### src/rtl/med_job_scheduler_if.sv
// ---------------------------------------------------------------------------
// med_job_scheduler_if
//   Avalon-MM bus between the processor (master) and the job scheduler
//   register file (slave). Word addressed, 64-bit data, zero wait states.
//
//   avm_main_address    6   word address
//   avm_main_read       1   read strobe
//   avm_main_write      1   write strobe
//   avm_main_writedata  64  write data
//   avm_main_byteenable 8   byte enables (the scheduler treats all writes as full words)
//   avm_main_readdata   64  read data, combinational from address
// ---------------------------------------------------------------------------
interface med_job_scheduler_if;
    logic [5:0]  avm_main_address;
    logic        avm_main_read;
    logic        avm_main_write;
    logic [63:0] avm_main_writedata;
    logic [7:0]  avm_main_byteenable;
    logic [63:0] avm_main_readdata;

    modport master (
        output avm_main_address,
        output avm_main_read,
        output avm_main_write,
        output avm_main_writedata,
        output avm_main_byteenable,
        input  avm_main_readdata
    );

    modport slave (
        input  avm_main_address,
        input  avm_main_read,
        input  avm_main_write,
        input  avm_main_writedata,
        input  avm_main_byteenable,
        output avm_main_readdata
    );
endinterface

### src/rtl/med_job_scheduler.sv
// ---------------------------------------------------------------------------
// med_job_scheduler
//   Sequences one med_solver run at a time for the processor: holds the
//   sequence lengths and 2-bit-per-base sequences in a register file, pulses
//   the solver reset, waits for solver_finished, latches the alignment result
//   into stable readback registers and raises a level interrupt.
//
//   Optional feature: define MED_SCHED_WATCHDOG_EN to end a run in DONE with
//   the timeout flag once the RUN cycle counter reaches TIMEOUT_CYCLES.
//   Without it a run waits for solver_finished indefinitely.
//
//   Ports
//     clk              system clock
//     rst              asynchronous active-low reset
//     avm              Avalon-MM slave (med_job_scheduler_if.slave)
//     irq              level interrupt: done and irq_en
//     solver_rst       active-high solver reset, low only in RUN
//     solver_len1/2    registered sequence lengths
//     solver_seq1/2    packed bases, base i at [2i+:2]
//     solver_finished  solver completion
//     solver_aligned   packed direction trace
//     solver_max_row/col  best-score cell
//
//   Address map (64-bit words): 0 CTRL(w)/STATUS(r), 1 LEN, 2-3 seq1,
//   4-5 seq2, 8-10 result trace, 11 max_row/max_col. Others read 0.
// ---------------------------------------------------------------------------
module med_job_scheduler #(
    parameter int MAX_LEN1       = 46,
    parameter int MAX_LEN2       = 46,
    parameter int RST_CYCLES     = 4,
    parameter int TIMEOUT_CYCLES = 65535
) (
    input  logic                             clk,
    input  logic                             rst,
    med_job_scheduler_if.slave               avm,
    output logic                             irq,
    output logic                             solver_rst,
    output logic [7:0]                       solver_len1,
    output logic [7:0]                       solver_len2,
    output logic [2*MAX_LEN1-1:0]            solver_seq1,
    output logic [2*MAX_LEN2-1:0]            solver_seq2,
    input  logic                             solver_finished,
    input  logic [2*(MAX_LEN1+MAX_LEN2)-1:0] solver_aligned,
    input  logic [7:0]                       solver_max_row,
    input  logic [7:0]                       solver_max_col
);
    localparam int          TRACE_W     = 2 * (MAX_LEN1 + MAX_LEN2);
    localparam int          TRACE_WORDS = 3;
    localparam logic [7:0]  LEN1_MAX    = 8'(MAX_LEN1);
    localparam logic [7:0]  LEN2_MAX    = 8'(MAX_LEN2);
    localparam logic [15:0] RST_LOAD    = 16'(RST_CYCLES - 1);
    localparam logic [15:0] TIMEOUT_VAL = 16'(TIMEOUT_CYCLES);

    typedef enum logic [1:0] {IDLE, PRERST, RUN, DONE} state_t;

    state_t             state_reg;
    logic               solver_rst_reg;
    logic               irq_en_reg;
    logic               done_reg;
    logic               timeout_reg;
    logic               len_err_reg;
    logic [15:0]        rst_cnt_reg;
    logic [15:0]        cycle_cnt_reg;
    logic [7:0]         job_cnt_reg;
    logic [7:0]         len1_reg;
    logic [7:0]         len2_reg;
    logic [127:0]       seq1_reg;
    logic [127:0]       seq2_reg;
    logic [TRACE_W-1:0] res_trace_reg;
    logic [7:0]         res_row_reg;
    logic [7:0]         res_col_reg;

    logic [5:0]  addr;
    logic [63:0] wdata;
    logic        ctrl_wr;
    logic        start_cmd;
    logic        abort_cmd;
    logic        ack_cmd;
    logic        cfg_wr;
    logic        busy;
    logic        len_ok;
    logic        wd_enabled;
    logic        wd_hit;
    logic [15:0] cycle_cnt_inc;
    logic        unused_bus;

    assign addr  = avm.avm_main_address;
    assign wdata = avm.avm_main_writedata;
    // Reads have no side effects and every write is a full word.
    assign unused_bus = ^{avm.avm_main_read, avm.avm_main_byteenable};

    assign busy      = (state_reg == PRERST) || (state_reg == RUN);
    assign ctrl_wr   = avm.avm_main_write && (addr == 6'd0);
    // Abort wins over a start in the same write.
    assign start_cmd = ctrl_wr && wdata[0] && !wdata[1];
    assign abort_cmd = ctrl_wr && wdata[1];
    assign ack_cmd   = ctrl_wr && wdata[2];
    // Job configuration is frozen while the solver is being driven.
    assign cfg_wr    = avm.avm_main_write && !busy;
    assign len_ok    = (len1_reg != 8'd0) && (len1_reg <= LEN1_MAX) &&
                       (len2_reg != 8'd0) && (len2_reg <= LEN2_MAX);

    assign cycle_cnt_inc = (cycle_cnt_reg == 16'hFFFF) ? cycle_cnt_reg : cycle_cnt_reg + 16'd1;

`ifdef MED_SCHED_WATCHDOG_EN
    assign wd_enabled = 1'b1;
`else
    assign wd_enabled = 1'b0;
`endif
    // Fires on the RUN edge where the counter would reach the limit.
    assign wd_hit = wd_enabled && (cycle_cnt_inc == TIMEOUT_VAL);

    always_ff @(posedge clk or negedge rst) begin
        if (!rst) begin
            state_reg      <= IDLE;
            solver_rst_reg <= 1'b1;
            irq_en_reg     <= 1'b0;
            done_reg       <= 1'b0;
            timeout_reg    <= 1'b0;
            len_err_reg    <= 1'b0;
            rst_cnt_reg    <= '0;
            cycle_cnt_reg  <= '0;
            job_cnt_reg    <= '0;
            len1_reg       <= '0;
            len2_reg       <= '0;
            seq1_reg       <= '0;
            seq2_reg       <= '0;
            res_trace_reg  <= '0;
            res_row_reg    <= '0;
            res_col_reg    <= '0;
        end else begin
            if (ctrl_wr) begin
                irq_en_reg <= wdata[3];
            end
            if (cfg_wr) begin
                case (addr)
                    6'd1: begin
                        len1_reg <= wdata[7:0];
                        len2_reg <= wdata[15:8];
                    end
                    6'd2:    seq1_reg[63:0]   <= wdata;
                    6'd3:    seq1_reg[127:64] <= wdata;
                    6'd4:    seq2_reg[63:0]   <= wdata;
                    6'd5:    seq2_reg[127:64] <= wdata;
                    default: ;
                endcase
            end

            case (state_reg)
                // A start in DONE acts as an ack followed by the start.
                IDLE, DONE: begin
                    if (start_cmd) begin
                        done_reg <= 1'b0;
                        if (len_ok) begin
                            state_reg     <= PRERST;
                            rst_cnt_reg   <= RST_LOAD;
                            cycle_cnt_reg <= '0;
                            timeout_reg   <= 1'b0;
                            len_err_reg   <= 1'b0;
                        end else begin
                            len_err_reg <= 1'b1;
                            state_reg   <= IDLE;
                        end
                    end else if (ack_cmd) begin
                        done_reg  <= 1'b0;
                        state_reg <= IDLE;
                    end
                end
                PRERST: begin
                    if (abort_cmd) begin
                        state_reg <= IDLE;
                    end else if (rst_cnt_reg == '0) begin
                        state_reg      <= RUN;
                        solver_rst_reg <= 1'b0;
                    end else begin
                        rst_cnt_reg <= rst_cnt_reg - 16'd1;
                    end
                end
                RUN: begin
                    if (abort_cmd) begin
                        state_reg      <= IDLE;
                        solver_rst_reg <= 1'b1;
                    end else begin
                        cycle_cnt_reg <= cycle_cnt_inc;
                        // A finish on the watchdog edge still counts as success.
                        if (solver_finished) begin
                            res_trace_reg  <= solver_aligned;
                            res_row_reg    <= solver_max_row;
                            res_col_reg    <= solver_max_col;
                            job_cnt_reg    <= job_cnt_reg + 8'd1;
                            done_reg       <= 1'b1;
                            state_reg      <= DONE;
                            solver_rst_reg <= 1'b1;
                        end else if (wd_hit) begin
                            timeout_reg    <= 1'b1;
                            done_reg       <= 1'b1;
                            state_reg      <= DONE;
                            solver_rst_reg <= 1'b1;
                        end
                    end
                end
                default: state_reg <= IDLE;
            endcase
        end
    end

    assign irq         = done_reg & irq_en_reg;
    assign solver_rst  = solver_rst_reg;
    assign solver_len1 = len1_reg;
    assign solver_len2 = len2_reg;
    assign solver_seq1 = seq1_reg[2*MAX_LEN1-1:0];
    assign solver_seq2 = seq2_reg[2*MAX_LEN2-1:0];

    // The trace is zero-extended to a whole number of 64-bit words.
    logic [64*TRACE_WORDS-1:0] trace_pad;
    logic [63:0]               trace_word [TRACE_WORDS];

    always_comb begin
        trace_pad                = '0;
        trace_pad[TRACE_W-1:0]   = res_trace_reg;
    end

    generate
        for (genvar gi = 0; gi < TRACE_WORDS; gi++) begin : g_trace_word
            assign trace_word[gi] = trace_pad[64*gi +: 64];
        end
    endgenerate

    always_comb begin
        avm.avm_main_readdata = '0;
        case (addr)
            6'd0:  avm.avm_main_readdata = {32'd0, job_cnt_reg, cycle_cnt_reg, 3'd0, irq_en_reg,
                                            len_err_reg, timeout_reg, done_reg, busy};
            6'd1:  avm.avm_main_readdata = {48'd0, len2_reg, len1_reg};
            6'd2:  avm.avm_main_readdata = seq1_reg[63:0];
            6'd3:  avm.avm_main_readdata = seq1_reg[127:64];
            6'd4:  avm.avm_main_readdata = seq2_reg[63:0];
            6'd5:  avm.avm_main_readdata = seq2_reg[127:64];
            6'd8:  avm.avm_main_readdata = trace_word[0];
            6'd9:  avm.avm_main_readdata = trace_word[1];
            6'd10: avm.avm_main_readdata = trace_word[2];
            6'd11: avm.avm_main_readdata = {48'd0, res_col_reg, res_row_reg};
            default: ;
        endcase
    end
endmodule
### src/flat_wrapper.sv
// flat-port wrapper written by rule: the top's interface ports become plain ports
module med_job_scheduler_flat 
#(
    parameter int MAX_LEN1       = 46,
    parameter int MAX_LEN2       = 46,
    parameter int RST_CYCLES     = 4,
    parameter int TIMEOUT_CYCLES = 65535
)
  (clk, rst, irq, solver_rst, solver_len1, solver_len2, solver_seq1, solver_seq2, solver_finished, solver_aligned, solver_max_row, solver_max_col, avm_avm_main_address, avm_avm_main_read, avm_avm_main_write, avm_avm_main_writedata, avm_avm_main_byteenable, avm_avm_main_readdata);
  med_job_scheduler_if avm_i ();
  input  logic clk;
  input  logic rst;
  output logic irq;
  output logic solver_rst;
  output logic [7:0] solver_len1;
  output logic [7:0] solver_len2;
  output logic [2*MAX_LEN1-1:0] solver_seq1;
  output logic [2*MAX_LEN2-1:0] solver_seq2;
  input  logic solver_finished;
  input  logic [2*(MAX_LEN1+MAX_LEN2)-1:0] solver_aligned;
  input  logic [7:0] solver_max_row;
  input  logic [7:0] solver_max_col;
  input wire logic [$bits(avm_i.avm_main_address)-1:0] avm_avm_main_address;
  input wire logic [$bits(avm_i.avm_main_read)-1:0] avm_avm_main_read;
  input wire logic [$bits(avm_i.avm_main_write)-1:0] avm_avm_main_write;
  input wire logic [$bits(avm_i.avm_main_writedata)-1:0] avm_avm_main_writedata;
  input wire logic [$bits(avm_i.avm_main_byteenable)-1:0] avm_avm_main_byteenable;
  output wire logic [$bits(avm_i.avm_main_readdata)-1:0] avm_avm_main_readdata;
  assign avm_i.avm_main_address = avm_avm_main_address;
  assign avm_i.avm_main_read = avm_avm_main_read;
  assign avm_i.avm_main_write = avm_avm_main_write;
  assign avm_i.avm_main_writedata = avm_avm_main_writedata;
  assign avm_i.avm_main_byteenable = avm_avm_main_byteenable;
  assign avm_avm_main_readdata = avm_i.avm_main_readdata;
  med_job_scheduler #(.MAX_LEN1(MAX_LEN1), .MAX_LEN2(MAX_LEN2), .RST_CYCLES(RST_CYCLES), .TIMEOUT_CYCLES(TIMEOUT_CYCLES)) u_core (.clk(clk), .rst(rst), .avm(avm_i), .irq(irq), .solver_rst(solver_rst), .solver_len1(solver_len1), .solver_len2(solver_len2), .solver_seq1(solver_seq1), .solver_seq2(solver_seq2), .solver_finished(solver_finished), .solver_aligned(solver_aligned), .solver_max_row(solver_max_row), .solver_max_col(solver_max_col));
endmodule
### config.mk
export PLATFORM = ihp-sg13g2
export DESIGN_NAME = med_job_scheduler_flat
export DESIGN_NICKNAME = d
export VERILOG_FILES = /design/src/rtl/med_job_scheduler_if.sv /design/src/rtl/med_job_scheduler.sv /design/src/flat_wrapper.sv
export SDC_FILE = /design/constraint.sdc
export NUM_CORES = 1
export LEC_CHECK = 0
export BUFFER_PORTS_ARGS = -buffer_cell sg13g2_buf_2
export CAP_MARGIN = 10
export CORE_MARGIN = 25
export CORE_UTILIZATION = 45
export CTS_CLUSTER_SIZE = 7
export DETAILED_ROUTE_END_ITERATION = 8
export PLACE_DENSITY = 0.69
export SYNTH_ARGS = -nofsm -noshare
export SYNTH_HDL_FRONTEND = slang
export SYNTH_SLANG_ARGS = --single-unit
### constraint.sdc
create_clock -name clk -period 2.65 [get_ports clk]
set_clock_uncertainty 0.15 [all_clocks]
set_input_delay 0.53 -clock clk [delete_from_list [all_inputs] [get_ports clk]]
set_output_delay 0.53 -clock clk [all_outputs]
set_load 0.02 [all_outputs]
==> impl_results.md, run 1 <==
- Initial antenna violation count: 0
- R2R cell count: 5
- Pint: 21.8 mW
- Placed Cells incl. Taps: around 2,600
- Initial Util: 0.458
- Setup Total Neg Slack: 0 ns
- Compound-gate portion of the synthesized area: 0.0800
- Die Y: 369 µm
- Peak VDD IR: 8710 µV
- Nets: 2,930
- Worst-Skew Late Latency: roughly 0.34 ns
- Worst r2r dst: u_core.seq2_reg[52]
- Top cell type by total area after synthesis: dfrbpq_1
- Final Hold Vio Count: 0
- PD cells: 512 nW/µm²
- CTS root buf: buf_16
- Nature of the critical path startpoint: primary input
- Combinational family with the most area after synthesis: multiplexers
- Port Buffers: ~540
- Largest register FFs: 184
- TritonRoute pass-1 iters: 5
- DRC violations left: 0
- Fin util: 0.539
- Vias per cell: 6.95
- Max Slew Vio Count: 0
- RSZ-0062 raised after global routing: false
- Die X: 369 µm
- Clock buffer count from CTS: 91
- GRT Residual Overflow: 0
- Syn Area/Cell: 21.9 µm²
- Pleak: 3320 nW
- Clock buffer depth: 3
- Critical path class: primary input to output pin
- Ant diodes: 0
- Max transition margin: 0.832
- Antenna viol nets, final: 0
- Power share of the clock group: 0.285
- Final wirelength: 120,000 µm
- Post-synthesis mux area share: 0.196
- # clock sinks: around 520
- Most frequent cells in the layout: 587 x buf_2, 518 x dfrbpq_1, 493 x mux2_1, 205 x buf_1, 189 x a22oi_1
- Post-Synthesis Net Count: 2,367
- Hold Buf Count CTS: 0
- P_sw: 5.71 mW
- Failing checks: max-fanout violations
- Most common cell after layout, fill and taps aside: buf_2
- Combinational share of power: 0.153
- Iteration-0 DRC Markers: 1,379
- Fmax: between 300 and 400 MHz
- Worst R2R Start: u_core.state_reg[0]
- CP Data Arrival Time: around 1.9 ns
- Tmin final: approximately 2.6 ns
- Synth area leaders: dfrbpq_1 56%, mux2_1 20%, a22oi_1 4.5%
- Setup violators final: 0
- WP data required: between 1.5 and 2 ns
- H-Tree Level Count: 4
- RD Place Congestion: between 0.6 and 0.7
- Via count: 18,427
- Mapped Area: about 46,000 µm²
- CP max FO: 8
- Cells after synthesis: 2,084
- Hold Path Origin: u_core.job_cnt_reg[7]
- Status: complete, but fails checks
- Top-Level Pins: 549
- Hold path cells: 1
- Fin crit share: 0.968
- Register area share after synthesis: 0.556
- Ys Warns: 1
- Sw Ratio: 0.207
- Tap cell instance count: 0
- Number of global-route vias before repair: 19,520
- Die area: 136,000 µm²
- Worst slew pin tran: ~0.42 ns
- Xor/xnor share of the synthesized area: 0.00318
- Wire per inst: between 40 and 50 µm
- Min-Delay Path Class: register to register
- Synth top area share: 0.556
- Hold path endpoint: u_core.job_cnt_reg[7]
- Fraction of layout cells with a size suffix above 1: 0.285
- Core ar.: 99,700 µm²
- Fin cells: 2,651
- Post-synthesis register bit count: between 500 and 600
- Maxcap violations: 0
- First-pass GRT wire length: around 170,000 µm
- Row count: between 80 and 90
- CTS tree: built
- Hold_ws: 0.134 ns
- Sequential share of power: 0.562
- Area of the multi-input gates: around 16,000 µm²
- Clock transition at path regs: 0.02 ns
- Synth-to-Final Area Change: 17.7%
- Yosys cell types: 34
- Reg2Reg Setup Slack: 0.82 ns
- Reg area: roughly 25,000 µm²
- Critical path endpoint category: output pin
- All-Layer GR Usage: 0.112
- Max-fanout violation count: 1
- Largest net degree at the start of global routing: 17
- Fillers: between 5,000 and 6,000
- Simple-gate share of the synthesized area: 0.0679
- Hpwl dp: 95,600 µm
-- layout make-up --
cell class / count / area share
Clock buffer: 97 / 0.0818
Inverter: 25 / 0.00253
Multi-Input combinational cell: 1159 / 0.295
Timing Repair Buffer: 852 / 0.149
Sequential cell: 518 / 0.472
-- logic make-up after synthesis --
logic type	Yosys count
mux	493
flops	518
compound gates	347
xor+xnor	10
buf+inv	407
simple gates	309
-- synth_stat cells --
library cell    n
a21o_1          6
a21oi_1        42
a221oi_1       27
a22oi_1       189
and2_1         17
and3_1         55
and3_2          2
and4_1         13
buf_1         241
buf_16         14
buf_2          53
buf_4          35
buf_8          39
dfrbpq_1      518
inv_1          25
mux2_1        493
nand2_1        80
nand2b_1        1
nand3_1        19
nand3b_1        5
nand4_1        31
nor2_1         24
nor2_2          1
nor2b_1         8
nor3_1         10
nor3_2          2
nor4_1          9
nor4_2          3
o21ai_1        83
or2_1          13
or3_1          13
or4_1           3
xnor2_1         5
xor2_1          5
-- power groups by stage --
stage          logic, mW  clock network, mW  registers [mW]
2_1_floorplan       3.27                  0            15.0
3_3_place_gp        4.07                  0            15.4
3_5_place_dp        4.17                  0            15.5
4_1_cts             4.20               7.84            15.4
5_1_grt             4.49               8.13            15.7
6_report            4.20               7.84            15.5
-- worst max-delay path, stage by stage --
cell and delay, ns:
buf_2 0.08, or2_1 0.19, nor4_1 0.27, buf_8 0.18, buf_2 0.17, a22oi_1 0.10, and3_1 0.12, o21ai_1 0.09
buf_2 0.15
-- routing by layer --
metal,track usage,wire length (µm),vias up,part of all wire
Metal5,0.000547,168,-,0.0014
Metal4,0.00354,3780,8,0.031
Metal3,0.191,56800,521,0.47
Metal2,0.258,59600,8995,0.49
Metal1,-,-,8903,-
-- worst max-delay path by stage --
stage | start | endpoint | slack [ns] | depth (start not counted)
final | avm_avm_main_address[4] | avm_avm_main_readdata[16] | 0.08 | 9
after global routing | avm_avm_main_address[2] | avm_avm_main_readdata[51] | 0.0003 | 9
after CTS | avm_avm_main_address[2] | avm_avm_main_readdata[32] | 0.07 | 9
after detailed placement | avm_avm_main_address[2] | avm_avm_main_readdata[32] | 0.08 | 9
after global placement | avm_avm_main_address[0] | avm_avm_main_readdata[8] | 0.11 | 8
after floorplan | avm_avm_main_address[2] | avm_avm_main_readdata[39] | 0.44 | 9
-- through the flow --
step / cell area [µm²] / power (mW) / setup WS (ns)
floorplan: 45700 / 18.3 / 0.441
global placement: 49300 / 19.5 / 0.109
detailed placement: 49300 / 19.7 / 0.0776
CTS: 53700 / 27.5 / 0.0705
global route: 53800 / 28.3 / 0.000338
finish: 53800 / 27.5 / 0.0848
-- timing repair --
action / 4_1_cts / 5_1_grt
resized for setup: 0 / 7
setup buffers: 0 / 2
endpoints found under the setup margin: 0 / 16
No activity file was read; power rests on OpenSTA's default activity.
==> inputs of run 2 (changes only) <==
CELL_PAD_IN_SITES_DETAIL_PLACEMENT = 1   (was default)
CELL_PAD_IN_SITES_GLOBAL_PLACEMENT = 2   (was default)
CORE_UTILIZATION = 42   (was 45)
PLACE_DENSITY = default   (was 0.69)
PLACE_DENSITY_LB_ADDON = 0.1   (was default)
==> impl_results.md, run 2 (same netlist as run 1, synthesis figures left out) <==
- Peak VDD IR: about 7700 µV
- Wire per inst: 47.6 µm
- First-pass GRT wire length: ~180,000 µm
- Final Hold Vio Count: 0
- Most used cell, CP: buf_2
- CTS root buf: buf_16
- Core ar.: about 110,000 µm²
- Status: complete, but fails checks
- H-Tree Level Count: 4
- Fraction of layout cells with a size suffix above 1: 0.284
- Iteration-0 DRC Markers: just under 1,000
- Pleak: between 3000 and 4000 nW
- Clock buffer count from CTS: 91
- Hold_ws: 0.148 ns
- CP max FO: 7
- # clock sinks: 518
- Hpwl dp: roughly 100,000 µm
- Area after DPL: 49,200 µm²
- Maxcap violations: 0
- Worst path cell trace: buf_2, nand2b_1, nor4_2, buf_2, buf_2, nand2_1, and3_1, o21ai_1, buf_2
- Die area: 144,000 µm²
- Failing checks: max-fanout violations
- Vias per cell: 6.77
- Max-fanout violation count: 1
- Max Slew Vio Count: 0
- Row count: 86
- Most frequent cells in the layout: 602 x buf_2, 518 x dfrbpq_1, 493 x mux2_1, 216 x buf_1, 189 x a22oi_1
- Ant diodes: 0
- Metal2 Wirelength: 67,000 µm
- Top-Level Pins: 549
- GRT Residual Overflow: 0
- Most common cell after layout, fill and taps aside: buf_2
- All-Layer GR Usage: 0.112
- Worst R2R Start: u_core.cycle_cnt_reg[1]
- Place WS: 0.0173 ns
- Critical path endpoint category: output pin
- Fin util: 0.502
- Metal4 routed WL: roughly 1500 µm
- Combinational share of power: 0.154
- Power share of the clock group: 0.285
- WP data required: roughly 2 ns
- Min-Delay Path Class: register to register
- Worst-Skew Late Latency: 0.34 ns
- Hold Path Origin: u_core.job_cnt_reg[7]
- Setup Total Neg Slack: 0 ns
- Die X: 380 µm
- Max transition margin: 0.783
- Fillers: 6,516
- Sw Ratio: 0.207
- Reg2Reg Setup Slack: ~0.74 ns
- P_sw: between 5 and 6 mW
- Nature of the critical path startpoint: primary input
- Sequential share of power: 0.561
- Metal3 WL: ~58,000 µm
- Nets: slightly below 3,000
- Hold Buf Count CTS: 0
- Synth-to-Final Area Change: 17.6%
- Tap cell instance count: 0
- Clock buffer depth: 3
- Tmin final: about 2.6 ns
- Worst slew pin tran: 0.543 ns
- CP peak stage delay: 0.23 ns
- Final wirelength: 127,000 µm
- Initial Util: 0.427
- Clock transition at path regs: approximately 0.02 ns
- CP Data Arrival Time: 1.90 ns
- PD cells: 512 nW/µm²
- Worst setup path start: avm_avm_main_address[2]
- Critical path class: primary input to output pin
- Die Y: 380 µm
- CTS tree: built
- Final Cell Area: 53,700 µm²
- Largest net degree at the start of global routing: 17
- Largest register FFs: 184
- Fmax: 388 MHz
- DRC violations left: 0
- RD Place Congestion: 0.596
- Setup violators final: 0
- Antenna viol nets, final: 0
- Pint: 21.8 mW
- Fin crit share: 0.974
- Worst setup margin: 0.0698 ns
- Port Buffers: 539
- TritonRoute pass-1 iters: 4
- Via count: roughly 18,000
- Number of global-route vias before repair: approximately 20,000
- Initial antenna violation count: 2
- Critical-path top delay cell: buf_2
-- run 2: changes by cell type in the layout (fill, tap and decap cells not counted), sizes merged --
cell  change
buf      +12
-- run 2: timing repair --
item,CTS,global route
resized for setup,0,9
endpoints found under the setup margin,0,47
setup buffers,0,2
-- run 2: final timing paths --
check | endpoint | cells after the start
min in group asynchronous | u_core.res_trace_reg[57] | 1
min | u_core.job_cnt_reg[7] | 1
max in group asynchronous | u_core.seq2_reg[108] | 4
max | avm_avm_main_readdata[38] | 9
min reg2reg | u_core.job_cnt_reg[7] | 1
max reg2reg | u_core.cycle_cnt_reg[5] | 7
-- run 2: final cells by class --
cell class | instances | area, µm² | share of cell area
flip-flops and latches | 518 | 25400 | 0.473
multi-input cells | 1159 | 15900 | 0.296
repair buffers | 864 | 7900 | 0.147
clock buffers | 97 | 4400 | 0.0820
inverters | 25 | 136 | 0.00253
-- run 2: worst max-delay path, delay by kind of cell --
kind / cells / cell delay, ns
AO/OA/AOI/OAI: 1 / 0.11
AND/OR/NAND/NOR: 4 / 0.58
buffers and inverters: 4 / 0.69
-- run 2: routing by layer --
layer / global-route usage / share of wire
Metal2: 0.270 / 0.53
Metal3: 0.185 / 0.46
Metal4: 0.00138 / 0.012
Metal5: 0 / 0.00022
-- run 2: power by group through the flow --
stage | logic, mW | registers (mW) | clock network (mW)
finish | 4.22 | 15.4 | 7.84
global route | 4.57 | 15.6 | 8.16
CTS | 4.26 | 15.4 | 7.87
detailed placement | 4.22 | 15.5 | 0
global placement | 4.15 | 15.4 | 0
floorplan | 3.27 | 15.0 | 0
-- run 2: per-stage QoR --
step / power, mW / instances
2_1_floorplan: 18.3 / 2084
6_report: 27.5 / 2663
5_1_grt: 28.4 / 2663
3_5_place_dp: 19.7 / 2564
4_1_cts: 27.5 / 2661
3_3_place_gp: 19.6 / 2564
==> inputs of run 3 (changes only) <==
SETUP_SLACK_MARGIN = 0.5   (was default)
SLEW_MARGIN = 20   (was default)
==> impl_results.md, run 3 (same netlist as run 1, synthesis figures left out) <==
- CTS tree: built
- Fin cells: 2,711
- CP max FO: 8
- Max-fanout violation count: 1
- # clock sinks: approximately 520
- Top-Level Pins: ~550
- Via count: around 18,000
- Maxcap violations: 0
- Iteration-0 DRC Markers: 957
- Worst r2r dst: u_core.seq1_reg[66]
- Fraction of layout cells with a size suffix above 1: 0.300
- Status: complete, but fails checks
- Placed Cells incl. Taps: 2,566
- Worst R2R Start: u_core.state_reg[1]
- Final wirelength: roughly 130,000 µm
- Peak VDD IR: 10,400 µV
- CTS root buf: buf_16
- Failing checks: max-fanout violations
- Pleak: 3470 nW
- Hold Path Origin: u_core.job_cnt_reg[7]
- Initial Util: 0.427
- Place WS: -0.183 ns
- Number of global-route vias before repair: 20,396
- Initial antenna violation count: 0
- Die Y: about 380 µm
- CP Data Arrival Time: between 1.5 and 2 ns
- Nets: 2,990
- Final Hold Vio Count: 0
- RSZ-0062 raised after global routing: true
- Worst-Skew Late Latency: between 0.3 and 0.4 ns
- Reg2Reg Setup Slack: 0.78 ns
- H-Tree Level Count: 4
- Setup Total Neg Slack: 0 ns
- Fmax: 419 MHz
- DRC violations left: 0
- Hpwl dp: 103,000 µm
- All-Layer GR Usage: 0.113
- Most common cell after layout, fill and taps aside: buf_2
- Antenna viol nets, final: 0
- Fin crit share: 0.900
- Worst setup margin: 0.264 ns
- Largest net degree at the start of global routing: 17
- Setup violators final: 0
- Vias per cell: 6.74
- First-pass GRT wire length: 179,000 µm
- Tmin final: 2.39 ns
- Hold path endpoint: u_core.job_cnt_reg[7]
- GRT Residual Overflow: 0
- Die area: between 100,000 and 150,000 µm²
- Tap cell instance count: 0
- Die X: around 380 µm
- Clock transition at path regs: 0.02 ns
- Critical path endpoint category: output pin
- PD cells: between 400 and 500 nW/µm²
- Min-Delay Path Class: register to register
- Row count: 86
- Worst slew pin tran: 0.513 ns
- Hold Buf Count CTS: 0
- Port Buffers: 539
- Wire per inst: 47.3 µm
- Max transition margin: 0.795
- Largest register FFs: 184
- Ant diodes: 0
- Most frequent cells in the layout: 575 x buf_2, 518 x dfrbpq_1, 493 x mux2_1, 219 x buf_1, 189 x a22oi_1
- WP data required: 1.97 ns
- RD Place Congestion: 0.592
- Critical path class: primary input to output pin
- Core ar.: approximately 110,000 µm²
- Tot Pwr: ~28 mW
- Clock buffer depth: 3
- Synth-to-Final Area Change: 22.1%
- Hold_ws: 0.139 ns
- R2R cell count: 4
- Hold path cells: 1
- Nature of the critical path startpoint: primary input
- Max Slew Vio Count: 0
- TritonRoute pass-1 iters: 5
- Clock buffer count from CTS: 91
==> run 3: stage by stage <==
stage	area, µm²	util
final	55800	0.522
after global routing	55800	0.522
after CTS	55200	0.516
after detailed placement	49200	0.460
after global placement	49200	0.460
after floorplan	45800	-
==> run 3: per-layer routing <==
| layer | wire length, µm | GRT usage |
|---|---|---|
| Metal2 | 67000 | 0.268 |
| Metal4 | 2230 | 0.00155 |
| Metal3 | 58900 | 0.189 |
| Metal5 | 54 | 0 |
==> run 3: power by group <==
part	switching (mW)	internal (mW)
logic	1.99	2.27
clock network	2.53	5.31
registers	1.20	14.3
total	5.71	21.8
==> run 3: worst max-delay path by stage <==
stage                                end  cells after the start  slack [ns]               startpoint
6_report       avm_avm_main_readdata[37]                      9        0.26  avm_avm_main_address[2]
2_1_floorplan   avm_avm_main_readdata[9]                      9        0.50  avm_avm_main_address[2]
3_3_place_gp   avm_avm_main_readdata[62]                      9       0.005  avm_avm_main_address[4]
3_5_place_dp    avm_avm_main_readdata[2]                      9       -0.18  avm_avm_main_address[0]
5_1_grt        avm_avm_main_readdata[33]                     10        0.18  avm_avm_main_address[2]
4_1_cts        avm_avm_main_readdata[30]                     10        0.25  avm_avm_main_address[2]
==> run 3: layout make-up <==
class / instances / area [µm²]
Sequential cell: 518 / 25400
Inverter: 25 / 136
Timing Repair Buffer: 912 / 9930
Multi-Input combinational cell: 1159 / 15900
Clock buffer: 97 / 4400
Fill cell: 6361 / 51100
==> run 3: repair_timing <==
item / 4_1_cts / 5_1_grt
setup buffers: 35 / 13
hold endpoints to repair: 0 / 0
endpoints found under the setup margin: 64 / 119
pin swaps: 112 / 75
resized for setup: 167 / 43
==> run 3: worst max-delay path, stage by stage <==
cell	delay (ns)
buf_16	0.06
nor4_2	0.24
and2_2	0.22
buf_16	0.12
buf_8	0.11
buf_16	0.08
a22oi_1	0.08
o21ai_1	0.12
buf_2	0.13
